This run uses the ASAP7 PDK with modified .lib files. The gates' delay, capacitance and power values were changed, so the results differ from those of the original ASAP7. The other PDK files (.lef, .gds, wire RC) are unchanged.

===== src/rtl/nn_batch_sequencer.sv =====
// Batch sequencer for NN inference over images stored back-to-back in SRAM.
// Drives the NN start/done handshake, offsets SRAM addresses and keeps results.
module nn_batch_sequencer #(
  parameter int          NUM_IMAGES = 4,
  parameter int          IMG_WORDS  = 392,
  parameter logic [19:0] BASE_ADDR  = 20'h0,
  parameter int          LADDR_W    = 16,
  parameter int          PRED_W     = 4,
  parameter int          DEBOUNCE   = 16,
  localparam int         IDX_W      = $clog2(NUM_IMAGES) + 1
) (
  input  logic               CLK,
  input  logic               RESET_N,
  input  logic               STEP_N,
  input  logic               AUTO,
  output logic               NN_START,
  input  logic               NN_DONE,
  input  logic [PRED_W-1:0]  PREDICTION,
  input  logic [LADDR_W-1:0] NN_ADDR,
  output logic [19:0]        SRAM_ADDR,
  output logic [IDX_W-1:0]   IMG_IDX,
  input  logic [IDX_W-1:0]   RD_IDX,
  output logic [PRED_W-1:0]  RD_PRED,
  output logic               BUSY,
  output logic               ALL_DONE
);

  localparam int CNT_W = $clog2(DEBOUNCE + 1);
  localparam logic [CNT_W-1:0] CNT_LAST = CNT_W'(DEBOUNCE - 1);
  localparam logic [IDX_W-1:0] IDX_LAST = IDX_W'(NUM_IMAGES - 1);
  localparam logic [19:0] IMG_STEP = 20'(IMG_WORDS);

  typedef enum logic [2:0] {
    S_IDLE, S_ARMED, S_RUN, S_GAP, S_DONE
  } state_e;

  state_e state_q, state_d;
  logic   s1_q, s2_q;
  logic   fired_q;
  logic   [CNT_W-1:0] cnt_q;
  logic   press;
  logic   mode_q, mode_d;
  logic   start_q, start_d;
  logic   [IDX_W-1:0] idx_q, idx_d;
  logic   [19:0] base_q, base_d;
  logic   wr_en, clr;
  logic   [PRED_W-1:0] res_q [NUM_IMAGES];

  // One press per low period, only after DEBOUNCE stable-low cycles.
  assign press = !s2_q && !fired_q && (cnt_q == CNT_LAST);

  // Synchronise the button and count how long it has been held low.
  always_ff @(posedge CLK or negedge RESET_N) begin
    if (!RESET_N) begin
      s1_q    <= 1'b1;
      s2_q    <= 1'b1;
      cnt_q   <= '0;
      fired_q <= 1'b0;
    end else begin
      s1_q <= STEP_N;
      s2_q <= s1_q;
      if (s2_q) begin
        cnt_q   <= '0;
        fired_q <= 1'b0;
      end else if (!fired_q) begin
        if (press) fired_q <= 1'b1;
        else       cnt_q   <= cnt_q + CNT_W'(1);
      end
    end
  end

  // Sequencer state and per-image bookkeeping registers.
  always_ff @(posedge CLK or negedge RESET_N) begin
    if (!RESET_N) begin
      state_q <= S_IDLE;
      mode_q  <= 1'b0;
      start_q <= 1'b0;
      idx_q   <= '0;
      base_q  <= BASE_ADDR;
    end else begin
      state_q <= state_d;
      mode_q  <= mode_d;
      start_q <= start_d;
      idx_q   <= idx_d;
      base_q  <= base_d;
    end
  end

  // Next-state decode; NN_START is registered so it rises after RUN entry.
  always_comb begin
    state_d = state_q;
    mode_d  = mode_q;
    idx_d   = idx_q;
    base_d  = base_q;
    start_d = 1'b0;
    wr_en   = 1'b0;
    clr     = 1'b0;
    unique case (state_q)
      S_IDLE: begin
        if (press) begin
          mode_d  = AUTO;
          idx_d   = '0;
          base_d  = BASE_ADDR;
          clr     = 1'b1;
          state_d = S_ARMED;
        end
      end
      S_ARMED: begin
        if (press || mode_q) state_d = S_RUN;
      end
      S_RUN: begin
        if (NN_DONE) begin
          wr_en   = 1'b1;
          state_d = S_GAP;
        end else begin
          start_d = 1'b1;
        end
      end
      S_GAP: begin
        if (idx_q == IDX_LAST) begin
          state_d = S_DONE;
        end else begin
          idx_d   = idx_q + IDX_W'(1);
          base_d  = base_q + IMG_STEP;
          state_d = mode_q ? S_RUN : S_ARMED;
        end
      end
      S_DONE: begin
        if (press) state_d = S_IDLE;
      end
      default: state_d = S_IDLE;
    endcase
  end

  // Results buffer: cleared when a new batch is armed, written on NN_DONE.
  always_ff @(posedge CLK or negedge RESET_N) begin
    if (!RESET_N) begin
      for (int i = 0; i < NUM_IMAGES; i++) res_q[i] <= '0;
    end else if (clr) begin
      for (int i = 0; i < NUM_IMAGES; i++) res_q[i] <= '0;
    end else if (wr_en) begin
      for (int i = 0; i < NUM_IMAGES; i++)
        if (idx_q == IDX_W'(i)) res_q[i] <= PREDICTION;
    end
  end

  // Read port; out-of-range indices return zero.
  always_comb begin
    RD_PRED = '0;
    for (int i = 0; i < NUM_IMAGES; i++)
      if (RD_IDX == IDX_W'(i)) RD_PRED = res_q[i];
  end

  assign SRAM_ADDR = base_q + 20'(NN_ADDR);
  assign NN_START  = start_q;
  assign IMG_IDX   = idx_q;
  assign BUSY      = (state_q == S_RUN) || (state_q == S_GAP);
  assign ALL_DONE  = (state_q == S_DONE);

endmodule


===== config.mk =====
export PLATFORM = asap7
export DESIGN_NAME = nn_batch_sequencer
export DESIGN_NICKNAME = d
export VERILOG_FILES = /design/src/rtl/nn_batch_sequencer.sv
export SDC_FILE = /design/constraint.sdc
export NUM_CORES = 1
export LEC_CHECK = 0
export ABC_AREA = 1
export BC_NLDM_LIB_FILES = /design/modified/asap7sc7p5t_AO_RVT_FF_nldm_211120.lib /design/modified/asap7sc7p5t_INVBUF_RVT_FF_nldm_220122.lib /design/modified/asap7sc7p5t_OA_RVT_FF_nldm_211120.lib /design/modified/asap7sc7p5t_SIMPLE_RVT_FF_nldm_211120.lib /design/modified/asap7sc7p5t_SEQ_RVT_FF_nldm_220123.lib
export BUFFER_PORTS_ARGS = -buffer_cell BUFx2_ASAP7_75t_R
export CORE_AREA = 2 2 9.2 16.4
export CORNER = BC
export CTS_CLUSTER_SIZE = 10
export DETAILED_ROUTE_END_ITERATION = 7
export DIE_AREA = 0 0 11.2 18.4
export PLACE_DENSITY = 0.88
export SLEW_MARGIN = 25
export SYNTH_ARGS = -nofsm -noshare
export SYNTH_HDL_FRONTEND = slang
export SYNTH_SLANG_ARGS = --single-unit

===== constraint.sdc =====
# times in ps, capacitances in fF
create_clock -name CLK -period 290 [get_ports CLK]
set_input_delay 43.5 -clock CLK [delete_from_list [all_inputs] [get_ports CLK]]
set_output_delay 43.5 -clock CLK [all_outputs]
set_load 1 [all_outputs]

===== asap7_excerpts/config.mk =====
# From asap7/config.mk (excerpt)
# A value set with ?= is a default, which the design's own settings replace.
export DONT_USE_CELLS          = *x1p*_ASAP7* *xp*_ASAP7*
export DONT_USE_CELLS          += SDF* ICG*
export IO_PLACER_H             ?= M4
export IO_PLACER_V             ?= M5
export PLACE_DENSITY ?= 0.60
export MIN_ROUTING_LAYER       ?= M2
export MIN_CLK_ROUTING_LAYER   ?= M4
export MAX_ROUTING_LAYER       ?= M7

===== asap7_excerpts/tech.lef =====
# From asap7/lef/asap7_tech_1x_201209.lef (excerpt)
LAYER M1
  TYPE ROUTING ;
  DIRECTION VERTICAL ;
  PITCH 0.036 ;
  WIDTH 0.018 ;
END M1
LAYER M2
  TYPE ROUTING ;
  DIRECTION HORIZONTAL ;
  WIDTH 0.018 ;
  PITCH 0.045 0.036 ;
END M2
LAYER M3
  TYPE ROUTING ;
  DIRECTION VERTICAL ;
  PITCH 0.036 ;
  WIDTH 0.018 ;
END M3
LAYER M4
  TYPE ROUTING ;
  DIRECTION HORIZONTAL ;
  PITCH 0.048 ;
  WIDTH 0.024 ;
END M4
LAYER M5
  TYPE ROUTING ;
  DIRECTION VERTICAL ;
  PITCH 0.048 ;
  WIDTH 0.024 ;
END M5
LAYER M6
  TYPE ROUTING ;
  DIRECTION HORIZONTAL ;
  PITCH 0.064 ;
  WIDTH 0.032 ;
END M6
LAYER M7
  TYPE ROUTING ;
  DIRECTION VERTICAL ;
  PITCH 0.064 ;
  WIDTH 0.032 ;
  TYPE ROUTING ;
  DIRECTION VERTICAL ;
END M7
# From asap7/lef/asap7sc7p5t_28_R_1x_220121a.lef (excerpt)
SITE asap7sc7p5t
  CLASS CORE ;
  SIZE 0.054 BY 0.270 ;
END asap7sc7p5t

===== asap7_excerpts/setRC.tcl =====
# From asap7/setRC.tcl (excerpt)
# Resistance in kohm and capacitance in fF, per um of wire. Final timing uses extracted values instead.
set_layer_rc -layer M2 -resistance 4.62311E-02 -capacitance 1.84542E-01
set_layer_rc -layer M3 -resistance 3.63251E-02 -capacitance 1.53955E-01
set_layer_rc -layer M4 -resistance 2.03083E-02 -capacitance 1.89434E-01
set_layer_rc -layer M5 -resistance 1.93005E-02 -capacitance 1.71593E-01
set_layer_rc -layer M6 -resistance 1.18619E-02 -capacitance 1.76146E-01
set_layer_rc -layer M7 -resistance 1.25311E-02 -capacitance 1.47030E-01
set_wire_rc -signal -resistance 3.23151E-02 -capacitance 1.73323E-01
set_wire_rc -clock -resistance 5.13971E-02 -capacitance 1.44549E-01

===== asap7_excerpts/modified/cells.lib =====
/* modified .lib (not the original values) */
/* An excerpt, not the whole library; the values are the modified ones that the flow read. Cells:
   for some kinds of gate, the type with the most total area after synthesis (run 1). It also covers
   part of the worst setup path after layout (run 1). Some of that path's arcs have their delay
   table, with only the index points near the path's slews and loads. The other tables are samples,
   cut to their first index points. All files have the units and conditions of the first. Everything
   else is left out. */
/* /design/modified/asap7sc7p5t_AO_RVT_FF_nldm_211120.lib (modified) */
library (asap7sc7p5t_AO_RVT_FF_nldm_211120) {
  delay_model : table_lookup;
  capacitive_load_unit (1,ff);
  leakage_power_unit : "1pW";
  time_unit : "1ps";
  voltage_unit : "1V";
  input_threshold_pct_fall : 50;
  input_threshold_pct_rise : 50;
  nom_voltage : 0.77;
  output_threshold_pct_fall : 50;
  output_threshold_pct_rise : 50;
  slew_lower_threshold_pct_fall : 10;
  slew_lower_threshold_pct_rise : 10;
  slew_upper_threshold_pct_fall : 90;
  slew_upper_threshold_pct_rise : 90;
  lu_table_template (delay_template_7x7_x1) {
    variable_1 : input_net_transition;
    variable_2 : total_output_net_capacitance;
  }
  cell (AOI21x1_ASAP7_75t_R) {
    area : 0.11664;
    leakage_power () {
      value : 42.8201;
    }
    pin (Y) {
      direction : output;
      function : "(!A1 * !B) + (!A2 * !B)";
      timing () {
        related_pin : "A2";
        timing_sense : negative_unate;
        timing_type : combinational;
        cell_rise (delay_template_7x7_x1) {
          index_1 ("10, 20, 40");
          index_2 ("1.44, 2.88, 5.76, 11.52");
          values ( \
            "11.4092, 15.3661, 23.1855, 38.8626", \
            "13.6587, 17.9363, 25.833, 41.4873", \
            "16.9366, 21.9141, 30.7341, 46.6456" \
          );
        }
      }
    }
    pin (A1) {
      direction : input;
      capacitance : 1.1654;
    }
    pin (A2) {
      direction : input;
      capacitance : 1.02438;
    }
    pin (B) {
      direction : input;
      capacitance : 1.16712;
    }
  }
}
/* /design/modified/asap7sc7p5t_INVBUF_RVT_FF_nldm_220122.lib (modified) */
library (asap7sc7p5t_INVBUF_RVT_FF_nldm_211120) {
  lu_table_template (delay_template_7x7_x1) {
    variable_1 : input_net_transition;
    variable_2 : total_output_net_capacitance;
  }
  power_lut_template (power_template_7x7_x1) {
    variable_1 : input_transition_time;
    variable_2 : total_output_net_capacitance;
  }
  cell (BUFx2_ASAP7_75t_R) {
    area : 0.0729;
    leakage_power () {
      value : 65.2339;
    }
    pin (Y) {
      direction : output;
      function : "A";
    }
    pin (A) {
      direction : input;
      capacitance : 0.4097;
    }
  }
  cell (BUFx3_ASAP7_75t_R) {
    area : 0.08748;
    pin (Y) {
      direction : output;
      function : "A";
      timing () {
        related_pin : "A";
        timing_sense : positive_unate;
        timing_type : combinational;
        cell_rise (delay_template_7x7_x1) {
          index_1 ("5, 10");
          index_2 ("1.44, 2.88");
          values ( \
            "16.7027, 19.1098", \
            "18.904, 21.2797" \
          );
        }
      }
    }
    pin (A) {
      direction : input;
      capacitance : 0.492394;
    }
  }
  cell (INVx1_ASAP7_75t_R) {
    area : 0.04374;
    leakage_power () {
      value : 28.3761;
    }
    pin (Y) {
      direction : output;
      function : "!A";
      timing () {
        related_pin : "A";
        timing_sense : negative_unate;
        timing_type : combinational;
        cell_rise (delay_template_7x7_x1) {
          index_1 ("40, 80");
          index_2 ("1.44, 2.88, 5.76");
          values ( \
            "13.6937, 19.0822, 27.2417", \
            "18.5033, 25.6863, 36.6709" \
          );
        }
      }
      internal_power () {
        related_pin : "A";
        rise_power (power_template_7x7_x1) {
          index_1 ("5, 10, 20");
          index_2 ("0.72, 1.44, 2.88");
          values ( \
            "0.0983518, 0.101293, 0.103707", \
            "0.0946959, 0.0964662, 0.0982579", \
            "0.0959729, 0.0966647, 0.0972418" \
          );
        }
      }
    }
    pin (A) {
      direction : input;
      capacitance : 0.635856;
    }
  }
}
/* /design/modified/asap7sc7p5t_OA_RVT_FF_nldm_211120.lib (modified) */
library (asap7sc7p5t_OA_RVT_FF_nldm_211120) {
  lu_table_template (delay_template_7x7_x1) {
    variable_1 : input_net_transition;
    variable_2 : total_output_net_capacitance;
  }
  cell (OA21x2_ASAP7_75t_R) {
    area : 0.10206;
    leakage_power () {
      value : 125.497;
    }
    pin (Y) {
      direction : output;
      function : "(A1 * B) + (A2 * B)";
      timing () {
        related_pin : "A1";
        timing_sense : positive_unate;
        timing_type : combinational;
        cell_rise (delay_template_7x7_x1) {
          index_1 ("5, 10");
          index_2 ("1.44, 2.88, 5.76");
          values ( \
            "21.9343, 25.4833, 31.5623", \
            "23.9839, 27.5337, 33.608" \
          );
        }
      }
    }
    pin (A1) {
      direction : input;
      capacitance : 0.587439;
    }
    pin (A2) {
      direction : input;
      capacitance : 0.616065;
    }
    pin (B) {
      direction : input;
      capacitance : 0.604505;
    }
  }
}
/* /design/modified/asap7sc7p5t_SIMPLE_RVT_FF_nldm_211120.lib (modified) */
library (asap7sc7p5t_SIMPLE_RVT_FF_nldm_250407) {
  lu_table_template (delay_template_7x7) {
    variable_1 : input_net_transition;
    variable_2 : total_output_net_capacitance;
  }
  power_lut_template (power_template_7x7) {
    variable_1 : input_transition_time;
    variable_2 : total_output_net_capacitance;
  }
  cell (AND3x1_ASAP7_75t_R) {
    area : 0.08748;
    cell_leakage_power : 33.5308;
    leakage_power () {
      value : 33.5308;
    }
    pin (Y) {
      direction : output;
      function : "(A * B * C)";
      timing () {
        related_pin : "A";
        timing_sense : positive_unate;
        timing_type : combinational;
        cell_rise (delay_template_7x7) {
          index_1 ("5, 10");
          index_2 ("0.72, 1.44");
          values ( \
            "17.7982, 20.6908", \
            "19.2171, 22.0937" \
          );
        }
      }
    }
    pin (A) {
      direction : input;
      capacitance : 0.542257;
    }
    pin (B) {
      direction : input;
      capacitance : 0.508331;
    }
    pin (C) {
      direction : input;
      capacitance : 0.535696;
    }
  }
  cell (NAND2x1_ASAP7_75t_R) {
    area : 0.08748;
    cell_leakage_power : 54.7671;
    leakage_power () {
      value : 54.7671;
    }
    pin (Y) {
      direction : output;
      function : "(!A) + (!B)";
      timing () {
        related_pin : "B";
        timing_sense : negative_unate;
        timing_type : combinational;
        cell_rise (delay_template_7x7) {
          index_1 ("10, 20, 40");
          index_2 ("1.44, 2.88, 5.76, 11.52");
          values ( \
            "10.6105, 14.8625, 23.1436, 39.4353", \
            "13.7388, 18.4733, 26.7697, 43.1205", \
            "18.1793, 24.3948, 34.1186, 50.5606" \
          );
        }
      }
    }
    pin (A) {
      direction : input;
      capacitance : 1.00345;
    }
    pin (B) {
      direction : input;
      capacitance : 1.00491;
    }
  }
  cell (NOR2x1_ASAP7_75t_R) {
    area : 0.08748;
    cell_leakage_power : 24.7714;
    leakage_power () {
      value : 24.7714;
    }
    pin (Y) {
      direction : output;
      function : "(!A * !B)";
      timing () {
        related_pin : "B";
        timing_sense : negative_unate;
        timing_type : combinational;
        cell_fall (delay_template_7x7) {
          index_1 ("10, 20, 40");
          index_2 ("0.72, 1.44, 2.88, 5.76");
          values ( \
            "6.80999, 8.70943, 12.076, 18.6047", \
            "8.45788, 10.9694, 14.9859, 21.6108", \
            "10.6716, 13.9362, 19.2071, 27.4119" \
          );
        }
      }
      internal_power () {
        related_pin : "B";
        rise_power (power_template_7x7) {
          index_1 ("5, 10, 20");
          index_2 ("0.72, 1.44");
          values ( \
            "0.442911, 0.453146", \
            "0.43153, 0.440019", \
            "0.429519, 0.433826" \
          );
        }
      }
    }
    pin (A) {
      direction : input;
      capacitance : 1.05676;
    }
    pin (B) {
      direction : input;
      capacitance : 1.07106;
    }
  }
  cell (OR5x1_ASAP7_75t_R) {
    area : 0.11664;
    cell_leakage_power : 62.9219;
    leakage_power () {
      value : 62.9219;
    }
    pin (Y) {
      direction : output;
      function : "(A) + (B) + (C) + (D) + (E)";
      timing () {
        related_pin : "A";
        timing_sense : positive_unate;
        timing_type : combinational;
        cell_rise (delay_template_7x7) {
          index_1 ("5, 10, 20");
          index_2 ("0.72, 1.44");
          values ( \
            "14.0355, 16.5431", \
            "15.814, 18.3213", \
            "18.756, 21.2902" \
          );
        }
      }
    }
    pin (A) {
      direction : input;
      capacitance : 0.442525;
    }
    pin (B) {
      direction : input;
      capacitance : 0.407533;
    }
    pin (C) {
      direction : input;
      capacitance : 0.40597;
    }
    pin (D) {
      direction : input;
      capacitance : 0.406286;
    }
    pin (E) {
      direction : input;
      capacitance : 0.438086;
    }
  }
  cell (TIEHIx1_ASAP7_75t_R) {
    area : 0.04374;
    cell_leakage_power : 0.847549;
    leakage_power () {
      value : 0.847549;
    }
    pin (H) {
      direction : output;
      function : "1";
    }
  }
  cell (XOR2x2_ASAP7_75t_R) {
    area : 0.16038;
    cell_leakage_power : 159.297;
    leakage_power () {
      value : 159.297;
    }
    pin (Y) {
      direction : output;
      function : "(A * !B) + (!A * B)";
      timing () {
        related_pin : "A";
        timing_sense : non_unate;
        timing_type : combinational;
        cell_rise (delay_template_7x7) {
          index_1 ("5, 10");
          index_2 ("1.44, 2.88, 5.76");
          values ( \
            "31.9204, 35.4929, 41.5742", \
            "33.948, 37.5262, 43.6064" \
          );
        }
      }
    }
    pin (A) {
      direction : input;
      capacitance : 1.04562;
    }
    pin (B) {
      direction : input;
      capacitance : 1.13583;
    }
  }
}
/* /design/modified/asap7sc7p5t_SEQ_RVT_FF_nldm_220123.lib (modified) */
library (asap7sc7p5t_SEQ_RVT_FF_nldm_220123) {
  lu_table_template (delay_template_7x7) {
    variable_1 : input_net_transition;
    variable_2 : total_output_net_capacitance;
  }
  power_lut_template (passive_power_template_7x1) {
    variable_1 : input_transition_time;
  }
  cell (DFFASRHQNx1_ASAP7_75t_R) {
    area : 0.37908;
    leakage_power () {
      value : 200.205;
    }
    pin (QN) {
      direction : output;
      function : "IQN";
      timing () {
        related_pin : "CLK";
        timing_sense : non_unate;
        timing_type : rising_edge;
        cell_fall (delay_template_7x7) {
          index_1 ("20, 40, 80");
          index_2 ("2.88, 5.76, 11.52");
          values ( \
            "76.1377, 90.4877, 113.631", \
            "82.3027, 96.6643, 119.822", \
            "90.5153, 104.87, 128.053" \
          );
        }
      }
    }
    pin (CLK) {
      direction : input;
      capacitance : 0.412585;
      internal_power () {
        when : "(!D * !RESETN * !SETN * !QN)";
        rise_power (passive_power_template_7x1) {
          index_1 ("5, 10, 20");
          values ( \
            "0.35457, 0.34944, 0.34447" \
          );
        }
      }
    }
    pin (D) {
      direction : input;
      capacitance : 0.511212;
    }
    pin (RESETN) {
      direction : input;
      capacitance : 0.658385;
    }
    pin (SETN) {
      direction : input;
      capacitance : 0.954857;
    }
    ff (IQN,IQNN) {
      clear : "!SETN";
      clocked_on : "CLK";
      next_state : "!D";
      preset : "!RESETN";
    }
  }
}

# results with the modified .lib
Yosys cells after proc, flatten, opt, wreduce, memory -nomap -nowiden. Index checks and enable logic that the tools add are counted.

Bits of input ports: 28. Flip-flop bits (word level): 52. Word-level logic and storage cells: 91. Output and inout port bits: 30.

Equal/unequal tests: 18. Reduce and logical (&&, ||, !) cells: 23. Multiplexer cells: 33. Add/sub/neg operators: 4.

Operators by type and width (number): 20-bit two-way mux (2); 20-bit one-hot mux with 2 select lines (1); 16-bit two-way mux (2); 4-bit two-way mux (8); 20-bit by 16-bit adder with 20-bit output (1); 20-bit by 9-bit adder with 20-bit output (second input constant) (1); 3-bit by 2-bit equality test with 1-bit output (second input constant) (6); 3-bit two-way mux (6); 5-bit two-way mux (3); 3-bit one-hot mux with 5 select lines (1); 2-bit inequality test (second input constant) (6); 2-bit AND reduction (6); 2-bit nonzero test (6); 3-bit by 1-bit equality test with 1-bit output (second input constant) (3); 3-bit logical NOT (3); 1-bit two-way mux (8); 3-bit one-hot mux with 2 select lines (1); 5-bit by 1-bit adder with 5-bit output (second input constant) (1); 5-bit by 4-bit equality test with 1-bit output (second input constant) (1); 4-bit AND reduction (1); 3-bit by 1-bit adder with 3-bit output (second input constant) (1); 3-bit equality test (second input constant) (1); 3-bit AND reduction (1); 1-bit logical AND (2); 4 further kinds (6).

Depth between registers and ports, before layout. Gate-level depths: netlist (run 1).

Depth in word-level cells: 7. Depth in mapped cells: 12. Mapped depth without buffers: 12.

Least setup slack after synthesis (run 1). OpenSTA, ideal clock, no wires.

Path type: flip-flop to output port. Start: register base_q[7]. End: output port SRAM_ADDR[16]. Path slack: 24.3 ps. Data arrival time: 222.2 ps. Stages on the path, launching flop included: 11. Cells stage by stage: DFFASRHQNx1 -> BUFx3 -> INVx1 -> NAND2x1 -> NAND2x1 -> NOR2x1 -> NAND3x1 -> NAND2x1 -> NAND2x1 -> AND3x1 -> NOR2x1.

Word-level cells in the longest chain between the ends: 1.

Ends and longest elaborated chain: start: declaration (line 45) `logic [19:0] base_q, base_d;`; start signal: assignment (line 85) `base_q <= base_d;`; 20-bit by 16-bit adder with 20-bit output (line 154) `assign SRAM_ADDR = base_q + 20'(NN_ADDR);`; end: declaration (line 20) `output logic [19:0] SRAM_ADDR,`.

No other way between the ends.

Worst setup path after layout (run 1).
Start: register base_q[6]. End: output port SRAM_ADDR[19].

The elaborated chain is that of the path after synthesis.

The excerpt's cells in the synthesized netlist (run 1).
Instances and area: DFFASRHQNx1 (number 49, area 18.575 µm²); NOR2x1 (number 105, area 9.185 µm²); INVx1 (number 120, area 5.249 µm²); AOI21x1 (number 40, area 4.666 µm²); NAND2x1 (number 39, area 3.412 µm²); AND3x1 (number 27, area 2.362 µm²); XOR2x2 (number 7, area 1.123 µm²); OA21x2 (number 10, area 1.021 µm²); BUFx2 (number 11, area 0.802 µm²); BUFx3 (number 7, area 0.612 µm²); OR5x1 (number 1, area 0.117 µm²); TIEHIx1 (number 1, area 0.044 µm²); other types (19) (number 87, area 10.789 µm²); all cells (number 504, area 57.956 µm²).

Slew, load and delay along the final worst setup path (run 1). With extracted wires. A load is pins plus wire; the timer also models wire resistance, so a delay can differ from the table's value at that load.

Path type: flip-flop to output port. Clock arrival at the launching flip-flop: 61.2 ps.

Arc by arc: DFFASRHQNx1 (pins CLK->QN, transitions rise->fall, input wire delay 0.0 ps, input slew 27.0 ps, fanout 4, load 3.44 fF, cell delay 81.0 ps, output arrival 142.2 ps); INVx1 (pins A->Y, transitions fall->rise, input wire delay 0.2 ps, input slew 45.1 ps, fanout 2, load 1.69 fF, cell delay 15.2 ps, output arrival 157.7 ps); NAND2x1 (pins A->Y, transitions rise->fall, input wire delay 0.1 ps, input slew 18.8 ps, fanout 1, load 1.15 fF, cell delay 9.2 ps, output arrival 167.0 ps); NAND2x1 (pins B->Y, transitions fall->rise, input wire delay 0.1 ps, input slew 10.2 ps, fanout 3, load 3.12 fF, cell delay 15.5 ps, output arrival 182.5 ps); NOR2x1 (pins A->Y, transitions rise->fall, input wire delay 0.4 ps, input slew 27.1 ps, fanout 1, load 1.10 fF, cell delay 12.6 ps, output arrival 195.5 ps); AOI21x1 (pins A2->Y, transitions fall->rise, input wire delay 0.1 ps, input slew 13.4 ps, fanout 3, load 3.13 fF, cell delay 16.7 ps, output arrival 212.3 ps); NOR2x1 (pins A->Y, transitions rise->fall, input wire delay 0.5 ps, input slew 25.8 ps, fanout 1, load 1.13 fF, cell delay 12.5 ps, output arrival 225.4 ps); NOR2x1 (pins B->Y, transitions fall->rise, input wire delay 0.1 ps, input slew 13.3 ps, fanout 3, load 4.33 fF, cell delay 16.8 ps, output arrival 242.4 ps); NOR2x1 (pins B->Y, transitions rise->fall, input wire delay 1.2 ps, input slew 29.1 ps, fanout 2, load 2.72 fF, cell delay 16.3 ps, output arrival 259.8 ps); NOR2x1 (pins B->Y, transitions fall->rise, input wire delay 0.3 ps, input slew 19.8 ps, fanout 2, load 1.82 fF, cell delay 12.5 ps, output arrival 272.5 ps); NOR2x1 (pins B->Y, transitions rise->fall, input wire delay 0.2 ps, input slew 16.4 ps, fanout 1, load 1.11 fF, cell delay 9.1 ps, output arrival 281.8 ps); NOR2x1 (pins B->Y, transitions fall->rise, input wire delay 0.1 ps, input slew 16.0 ps, fanout 1, load 0.56 fF, cell delay 7.5 ps, output arrival 289.4 ps); BUFx3 (pins A->Y, transitions rise->rise, input wire delay 0.0 ps, input slew 9.3 ps, fanout 1, load 1.29 fF, cell delay 18.3 ps, output arrival 307.8 ps).

Data arrival time: 307.9 ps. Data required time: 246.5 ps. Path slack: -61.4 ps.

# results with the modified .lib
==> results of run 1 <==
[worst max-delay path: cells and delay by family (launching register included)]
kind                   cells  cell delay, ps
AO/OA/AOI/OAI              1              17
flip-flops                 1              81
buffers and inverters      2              34
AND/OR/NAND/NOR            9             112
[cell type report]
cell class	count	share of cell area (%)
clock buffer	6	1.31
clock inverter	2	0.161
inverter	121	7.35
multi-input combinational	312	44.8
sequential	49	25.6
tap	104	4.18
tie	49	2.95
timing repair buffer	118	13.7
[registers in the layout, summed over array words and instances (netlist names)]
name and flops:
fired_q 1, cnt_q 5, NN_START 1, base_q 17, res_q 16, state_q 3
s1_q 1, s2_q 1, mode_q 1, IMG_IDX 3
[stage by stage]
| stage | power, mW | setup slack, ps |
|---|---|---|
| floorplan | 0.217 | 24.3 |
| global placement | 0.237 | 9.87 |
| detailed placement | 0.238 | 6.86 |
| CTS | 0.366 | -60.0 |
| global route | 0.379 | -71.3 |
| finish | 0.367 | -61.4 |
[synthesized netlist by cell type]
master,number
INVx1,120
NOR2x1,105
DFFASRHQNx1,49
AOI21x1,40
NAND2x1,39
AO21x1,29
AND3x1,27
NOR3x1,14
BUFx2,11
OA21x2,10
BUFx3,7
XOR2x2,7
AND2x2,5
AOI211x1,5
NOR2x2,5
XNOR2x2,5
AO221x1,4
AO22x1,4
NAND2x2,3
NAND3x1,3
BUFx6f,2
AND3x2,1
AO32x1,1
AOI22x1,1
BUFx4f,1
INVx2,1
OAI21x1,1
OR2x2,1
OR4x1,1
OR5x1,1
TIEHIx1,1
[cells by family after synthesis]
kind of cell	share of synthesized area [%]
and+or+nand+nor	34.0
xor gates and xnor gates	3.32
DFF	32.1
AOI/OAI and AO/OA	18.3
other	0.0755
buffers and inverters	12.3
[where the power goes]
group	leakage, nW	total (mW)	internal [mW]	switching [mW]
Clock	0.685	0.128	0.0555	0.0722
Combinational	25.8	0.0755	0.0277	0.0477
Sequential	5.34	0.163	0.162	0.00173
[how the worst max path moves through the flow]
stage,start,end,cells past startpoint
6_report,base_q[6],SRAM_ADDR[19],12
5_1_grt,base_q[6],SRAM_ADDR[19],12
4_1_cts,base_q[7],SRAM_ADDR[19],12
3_5_place_dp,base_q[5],SRAM_ADDR[17],11
3_3_place_gp,base_q[5],SRAM_ADDR[19],12
2_1_floorplan,base_q[7],SRAM_ADDR[16],10
[what timing repair did]
item,CTS,global route
cloned,0,0
hold buffers,5,0
resized for setup,15,5
endpoints found under the setup margin,15,22
setup buffers,18,17
pin swaps,11,18
endpoints found under the hold margin,34,0
[per-layer routing]
metal | global-route usage (%) | part of all wire [%]
M2 | 11.0 | 28
M3 | 17.9 | 60
M4 | 1.59 | 6.6
M5 | 2.92 | 5.1
M6 | 0 | 0
M7 | 0 | 0
==> flow_metrics.tcl, run 1 <==
set metrics [dict create \
    post_layout_nonfiller_instances 761 \
    route.antenna.remaining_nets 0 \
    crit_path_cells "INVx1 > NAND2x1 > NAND2x1 > NOR2x1 > AOI21x1 > NOR2x1 > NOR2x1 > NOR2x1 > NOR2x1 > NOR2x1 > NOR2x1 > BUFx3" \
    placed_cells 714 \
    synth_area_leaders "DFFASRHQNx1, NOR2x1, INVx1" \
    fp-row-count 52 \
    timing.critical_path.fanout_max 4 \
    detail_route.wirelength.m2_um 336 \
    setup.worst_path.end_class "output port" \
    total_global_routing_track_utilization_pct 7.04 \
    place_congestion 0.562 \
    crit_arrival_ps 308 \
    proportion_of_netlist_area_held_by_the_largest_area_contributor_pct 32.1 \
    fillCellCount 478 \
    clk_pin_slew_ps 27 \
    fmaxAchievable_mhz 2850 \
    layout_commonest_cell "INVx1" \
    die_h_um 18.4 \
    path_common_cell "NOR2x1" \
    syn-mean-instance-area_um2 0.115 \
    final-seq-area_um2 18.6 \
    detailedRoute.firstIterationViolations 42 \
    initial_utilization_pct 57.9 \
    die_width_um 11.2 \
    number_of_global_route_vias_before_repair 4424 \
    yosys.area.top_type "DFFASRHQNx1" \
    core_area_um2 100 \
    worst_slew_margin_rel_pct 55.8 \
    commonest_cells_after_routing_fill_and_taps_aside "INVx1, NOR2x1, BUFx3, DFFASRHQNx1, TIEHIx1" \
    final.setup_skew_ps 3.64 \
    min_delay_worst_endpoint "mode_q" \
    hold_slack_ps 7.74 \
    grt_pass1_wl_um 1930 \
    drt-total-wl_um 1200 \
    ys_types 31 \
    hold_path.startpoint "AUTO" \
    cts_sinks 49 \
    rr_endpoint "base_q[19]" \
    die-area_um2 206 \
    cts_tree "done" \
    dr_wl_m3_um 722 \
    tritoncts_buffers 5 \
    finalWorstPathRequiredPeriod_ps 351 \
    post_synth_inst_count 504 \
    hold_path.class "in2reg" \
    grt_max_degree 35 \
    port_buffers 51 \
    worst-r2r-setup-slack_ps 1 \
    wl_m4_um 79 \
    timing.critical_path.required_ps 247 \
    antenna_cells 0 \
    drv_cap 0 \
    final_nets 684 \
    synthesis.area_um2 58.0 \
    maxSlewViolCount 0 \
    layout-drive-gt1-share_pct 25.9 \
    multiInputGateArea_um2 32.5 \
    finalSetupViolCount 16 \
    ff2ff_path_depth 13 \
    drc 0 \
    gr-total-overflow 0 \
    routed_via_density 5.81 \
    floorplan.io_pins 58 \
    cts-root-buf "BUFx4" \
    synth-seq-cells 49 \
    postPlaceCellArea_um2 67.4 \
    synth_sequential_area_ratio_pct 32.1 \
    clockBufferDepth 2 \
    synthesis.yosys.warnings 1 \
    timing_worst_setup_path_type "reg2out" \
    layout.cell_area.non_filler_um2 72.6 \
    cpMaxStageDelayCell "DFFASRHQNx1" \
    setup_ws_ps -61.4 \
    rsz_0062_raised_after_global_routing "yes" \
    worst_hold_path.num_cells 3 \
    postLayoutCoreUtil_pct 72.6 \
    synthToLayoutAreaGrowth_pct 25.3 \
    vdd_drop_max_uv 2480 \
    drtPass1Iterations 4 \
    worstReg2RegStart "base_q[6]" \
    totalNegativeSetupSlack_ps -749 \
    leakage_nw 31.8 \
    cts_htree_levels 2 \
    status "finished with violations" \
    final-hold-violation-count 0 \
    p_per_area_nw_per_um2 5050 \
    dp_hpwl_um 975 \
    average_detailed_routed_wire_length_per_instance_um 1.58 \
    period_share_pct 121 \
    critical-path-max-stage-delay_ps 81 \
    routed-via-count 4420 \
    insertion_delay_to_the_later_sink_of_the_worst_skew_pair_ps 62 \
    tightest_pin_transition_ps 141 \
    violated_checks "negative setup slack" \
    worst_setup_path_start_kind "register" \
]
(Power assumes the default switching activity.)
==> run 2, diff against run 1 <==
--- a/config.mk
+++ b/config.mk
@@ -8,12 +8,12 @@
 export ABC_AREA = 1
 export BC_NLDM_LIB_FILES = /design/modified/asap7sc7p5t_AO_RVT_FF_nldm_211120.lib /design/modified/asap7sc7p5t_INVBUF_RVT_FF_nldm_220122.lib /design/modified/asap7sc7p5t_OA_RVT_FF_nldm_211120.lib /design/modified/asap7sc7p5t_SIMPLE_RVT_FF_nldm_211120.lib /design/modified/asap7sc7p5t_SEQ_RVT_FF_nldm_220123.lib
 export BUFFER_PORTS_ARGS = -buffer_cell BUFx2_ASAP7_75t_R
-export CORE_AREA = 2 2 9.2 16.4
+export CORE_AREA = 2 2 15.4 10.3
 export CORNER = BC
 export CTS_CLUSTER_SIZE = 10
 export DETAILED_ROUTE_END_ITERATION = 7
-export DIE_AREA = 0 0 11.2 18.4
-export PLACE_DENSITY = 0.88
+export DIE_AREA = 0 0 17.4 12.3
+export PLACE_DENSITY = 0.85
 export SLEW_MARGIN = 25
 export SYNTH_ARGS = -nofsm -noshare
 export SYNTH_HDL_FRONTEND = slang
# results with the modified .lib
==> flow_metrics.tcl, run 2 (synthesized netlist as in run 1, its figures left out) <==
set metrics [dict create \
    average_detailed_routed_wire_length_per_instance_um 1.67 \
    drc 0 \
    setup.worst_path.end_class "output port" \
    routed-via-count 4476 \
    timing_worst_setup_path_type "reg2out" \
    die_h_um 12.3 \
    cts_tree "done" \
    insertion_delay_to_the_later_sink_of_the_worst_skew_pair_ps 61 \
    ff2ff_path_depth 12 \
    timing.critical_path.required_ps 247 \
    rsz_0062_raised_after_global_routing "yes" \
    grt_pass1_wl_um 1900 \
    largest_register_ff_count 17 \
    initial_utilization_pct 53.6 \
    grt_max_degree 34 \
    clockBufferDepth 2 \
    timing.critical_path.fanout_max 3 \
    grtUsagem4_pct 1.92 \
    drv_cap 0 \
    p_sw_mw 0.119 \
    leakage_nw 30.7 \
    hold_path.class "in2async" \
    share_clk_of_total_power_pct 28.9 \
    final-hold-violation-count 0 \
    grtUsagem2_pct 16.1 \
    vdd_drop_max_uv 2690 \
    cts_sinks 49 \
    final_nets 675 \
    cts_htree_levels 2 \
    place_congestion 0.569 \
    routed_via_density 6.33 \
    die_width_um 17.4 \
    worst_setup_path_start_kind "register" \
    fmaxAchievable_mhz 2870 \
    die-area_um2 214 \
    max_flop_register "base_q" \
    synthToLayoutAreaGrowth_pct 21.7 \
    finalSetupViolCount 16 \
    drt-total-wl_um 1180 \
    antenna_cells 0 \
    m3_usage_pct 12.7 \
    cts-root-buf "BUFx4" \
    period_share_pct 120 \
    final.setup_skew_ps 3.39 \
    multiInputGateArea_um2 32.6 \
    layout-drive-gt1-share_pct 25.0 \
    gr-total-overflow 0 \
    clk_pin_slew_ps 26 \
    worstReg2RegStart "base_q[4]" \
    number_of_global_route_vias_before_repair 4027 \
    tightest_pin_transition_ps 135 \
    biggestRegsByFlops "base_q: 17 flops, res_q: 16 flops, cnt_q: 5 flops" \
    status "finished with violations" \
    finalWorstPathRequiredPeriod_ps 349 \
    route.antenna.remaining_nets 0 \
    fp-row-count 30 \
    crit_path_cells "INVx1 > NOR2x1 > NOR2x1 > INVx1 > NOR2x1 > NAND2x1 > NOR2x1 > NOR2x2 > NOR2x1 > NOR2x1 > NOR2x1 > NOR2x1 > BUFx3" \
    commonest_cells_after_routing_fill_and_taps_aside "INVx1, NOR2x1, BUFx3, DFFASRHQNx1, TIEHIx1" \
    rr_endpoint "base_q[19]" \
    core_area_um2 108 \
    power_frac_seq_pct 48.3 \
    p_int_mw 0.219 \
    report.power.total_mw 0.339 \
    total_global_routing_track_utilization_pct 6.64 \
    path_common_cell "NOR2x1" \
    grt_most_used_layer "M2" \
    fillCellCount 551 \
    cpMaxStageDelayCell "DFFASRHQNx1" \
    dp_hpwl_um 947 \
    worst-r2r-setup-slack_ps 8 \
    worst_slew_margin_rel_pct 57.9 \
    violated_checks "negative setup slack" \
    tritoncts_buffers 5 \
    power.switching_fraction_pct 35.3 \
    drtPass1Iterations 4 \
    setup_ws_ps -58.7 \
    combPwrFrac_pct 22.8 \
    final-seq-area_um2 18.6 \
    detailedRoute.firstIterationViolations 60 \
    crit_arrival_ps 305 \
    maxSlewViolCount 0 \
    postLayoutCoreUtil_pct 65.3 \
    p_per_area_nw_per_um2 4800 \
    floorplan.io_pins 58 \
    critical-path-max-stage-delay_ps 78 \
    layout_commonest_cell "INVx1" \
    pre_cts_slack_ps 1.34 \
    port_buffers 51 \
]
-- run 2: cell types whose count changed in the layout (fill, tap and decap cells not counted), sizes merged --
cell,change
BUF,-10
-- run 2: repair_timing --
action | 4_1_cts | 5_1_grt
resized for setup | 17 | 15
hold buffers | 5 | 0
endpoints found under the hold margin | 33 | 0
setup endpoints to repair | 16 | 35
setup buffers | 17 | 14
pin swaps | 24 | 19
-- run 2: power by group through the flow --
stage                     sequential, mW  combinational, mW  clock (mW)
after global placement             0.169             0.0674           0
final                              0.164             0.0773      0.0979
after CTS                          0.164             0.0730       0.100
after detailed placement           0.169             0.0684           0
after floorplan                    0.169             0.0487           0
after global routing               0.164             0.0824       0.107
-- run 2: worst max-delay path by stage --
stage	startpoint	to	slack [ps]	cells past startpoint
final	base_q[9]	SRAM_ADDR[19]	-59	13
after detailed placement	base_q[7]	SRAM_ADDR[16]	1	10
after CTS	base_q[6]	SRAM_ADDR[19]	-63	12
after floorplan	base_q[7]	SRAM_ADDR[16]	24	10
after global routing	base_q[9]	SRAM_ADDR[19]	-74	13
after global placement	base_q[7]	SRAM_ADDR[16]	9	10
-- run 2: area by class of cell --
class	count	area share, %
Multi-Input combinational cell	312	46.2
Sequential cell	49	26.3
Timing Repair Buffer	109	13.5
Inverter	121	7.59
Tie cell	49	3.04
Tap cell	60	2.48
Clock buffer	5	0.724
Clock inverter	2	0.186
-- run 2: worst max-delay path, delay by kind of cell (launching register included) --
family | cells | cell delay [ps]
AND/OR/NAND/NOR | 10 | 121
flip-flops | 1 | 78
buffers and inverters | 3 | 42
-- run 2: per-stage QoR --
step	instances	TNS, ps	instance area (µm²)	hold slack, ps
2_1_floorplan	552	0	60.1	5.07
3_3_place_gp	665	0	65.8	43.9
3_5_place_dp	665	0	65.8	44.9
4_1_cts	694	-752	68.5	7.35
5_1_grt	707	-960	70.5	5.28
6_report	707	-742	70.5	8.65
-- run 2: layer usage --
layer	wire length, µm	up-vias
M7	0	-
M6	0	0
M5	45	0
M4	144	46
M3	544	319
M2	449	2342
M1	-	1769
==> run 3, diff against run 2 <==
--- a/config.mk
+++ b/config.mk
@@ -7,7 +7,7 @@
 export LEC_CHECK = 0
 export ABC_AREA = 1
 export BC_NLDM_LIB_FILES = /design/modified/asap7sc7p5t_AO_RVT_FF_nldm_211120.lib /design/modified/asap7sc7p5t_INVBUF_RVT_FF_nldm_220122.lib /design/modified/asap7sc7p5t_OA_RVT_FF_nldm_211120.lib /design/modified/asap7sc7p5t_SIMPLE_RVT_FF_nldm_211120.lib /design/modified/asap7sc7p5t_SEQ_RVT_FF_nldm_220123.lib
-export BUFFER_PORTS_ARGS = -buffer_cell BUFx2_ASAP7_75t_R
+export BUFFER_PORTS_ARGS = -buffer_cell BUFx3_ASAP7_75t_R
 export CORE_AREA = 2 2 15.4 10.3
 export CORNER = BC
 export CTS_CLUSTER_SIZE = 10
# results with the modified .lib
==> flow_metrics.tcl, run 3 (synthesized netlist as in run 1, its figures left out) <==
set metrics [dict create \
    routed_via_density 6.38 \
    clk_pin_slew_ps 31 \
    timing_worst_setup_path_type "reg2out" \
    placed_cells 664 \
    timing.critical_path.buf_inv 2 \
    pre_cts_slack_ps 2.42 \
    largest_register_ff_count 17 \
    tightest_pin_transition_ps 146 \
    total_global_routing_track_utilization_pct 6.60 \
    grt_max_degree 50 \
    violated_checks "negative setup slack" \
    rsz_0062_raised_after_global_routing "yes" \
    drc 0 \
    cpMaxStageDelayCell "DFFASRHQNx1" \
    commonest_cells_after_routing_fill_and_taps_aside "INVx1, NOR2x1, BUFx3, DFFASRHQNx1, TIEHIx1" \
    die-area_um2 214 \
    final-hold-violation-count 0 \
    status "finished with violations" \
    grt_pass1_wl_um 1900 \
    fp-row-count 30 \
    biggestRegsByFlops "base_q: 17 flops, res_q: 16 flops, cnt_q: 5 flops" \
    average_detailed_routed_wire_length_per_instance_um 1.69 \
    final_nets 664 \
    worst_slew_margin_rel_pct 54.5 \
    hold_path.class "in2async" \
    cts_sinks 49 \
    vdd_drop_max_uv 2420 \
    dp_hpwl_um 951 \
    leakage_nw 30.3 \
    cts-root-buf "BUFx4" \
    antenna_cells 0 \
    die_h_um 12.3 \
    layout_commonest_cell "INVx1" \
    maxSlewViolCount 0 \
    timing.critical_path.fanout_max 5 \
    ff2ff_path_depth 12 \
    core_area_um2 108 \
    cts_tree "done" \
    number_of_global_route_vias_before_repair 4111 \
    cts_htree_levels 2 \
    cp_top_family "simple AND/OR/NAND/NOR gates" \
    finalWorstPathRequiredPeriod_ps 356 \
    final.setup_skew_ps 5.44 \
    clockBufferDepth 2 \
    timing.critical_path.required_ps 247 \
    initial_utilization_pct 53.6 \
    max_flop_register "base_q" \
    route.antenna.remaining_nets 0 \
    post_layout_nonfiller_instances 697 \
    total_stage_count_of_the_critical_path 11 \
    finalSetupViolCount 15 \
    die_width_um 17.4 \
    tritoncts_buffers 5 \
    floorplan.io_pins 58 \
    crit_arrival_ps 313 \
    path_common_cell "NOR2x1" \
    setup.worst_path.end_class "output port" \
    detailedRoute.firstIterationViolations 153 \
    port_buffers 51 \
    synthToLayoutAreaGrowth_pct 20.1 \
    crit_path_cells "INVx1 > NOR2x1 > NOR2x1 > NOR2x1 > NAND3x1 > NAND2x1 > NAND2x1 > AOI21x1 > NOR2x1 > NOR2x1 > BUFx3" \
    p_per_area_nw_per_um2 4970 \
    period_share_pct 123 \
    routed-via-count 4444 \
    worst-r2r-setup-slack_ps 6 \
    insertion_delay_to_the_later_sink_of_the_worst_skew_pair_ps 63 \
    drtPass1Iterations 4 \
    drt-total-wl_um 1180 \
    place_congestion 0.596 \
    fmaxAchievable_mhz 2810 \
    critical-path-max-stage-delay_ps 87 \
    setup_ws_ps -66.3 \
    drv_cap 0 \
    worst_setup_path_start_kind "register" \
    layout-drive-gt1-share_pct 23.1 \
    gr-total-overflow 0 \
]
run 3: path summary, 6_finish.rpt:
check,from,to
max,base_q[5],SRAM_ADDR[17]
min,RESET_N,NN_START
max reg2reg,base_q[4],base_q[19]
min reg2reg,s1_q,s2_q
max in group asynchronous,RESET_N,s1_q
min in group CLK,AUTO,mode_q
run 3: layout make-up:
| cell class | count | area, µm² |
|---|---|---|
| clock buffer | 5 | 0.510 |
| clock inverter | 3 | 0.233 |
| fill | 598 | 38.4 |
| inverter | 121 | 5.32 |
| multi-input combinational | 312 | 32.3 |
| sequential | 49 | 18.6 |
| tap | 60 | 1.75 |
| tie | 49 | 2.14 |
| timing repair buffer | 98 | 8.73 |
run 3: metrics by stage:
step | utilization, % | area, µm² | total power [mW] | hold WS, ps | TNS (ps)
floorplan | - | 60.1 | 0.217 | 5.07 | 0
global placement | 61.5 | 66.4 | 0.239 | 43.4 | 0
detailed placement | 61.5 | 66.4 | 0.240 | 43.2 | 0
CTS | 63.6 | 68.8 | 0.345 | 4.96 | -817
global route | 64.4 | 69.6 | 0.359 | 2.58 | -1026
finish | 64.4 | 69.6 | 0.346 | 0.487 | -832
run 3: layer usage:
metal / GRT usage, % / wire length (µm)
M6: 0 / 0
M4: 1.96 / 124
M7: 0 / 0
M3: 12.6 / 543
M5: 1.42 / 46
M2: 16.1 / 463
run 3: repair_timing:
item,4_1_cts,5_1_grt
hold buffers,5,0
pin swaps,17,15
gates resized for setup,2,3
endpoints found under the hold margin,50,0
setup endpoints to repair,19,37
setup buffers,12,9
run 3: power breakdown:
group / switching, mW / leakage, nW / internal [mW]
clock network: 0.0782 / 0.427 / 0.0294
logic: 0.0459 / 24.5 / 0.0284
registers: 0.00210 / 5.34 / 0.162
total: 0.126 / 30.3 / 0.220
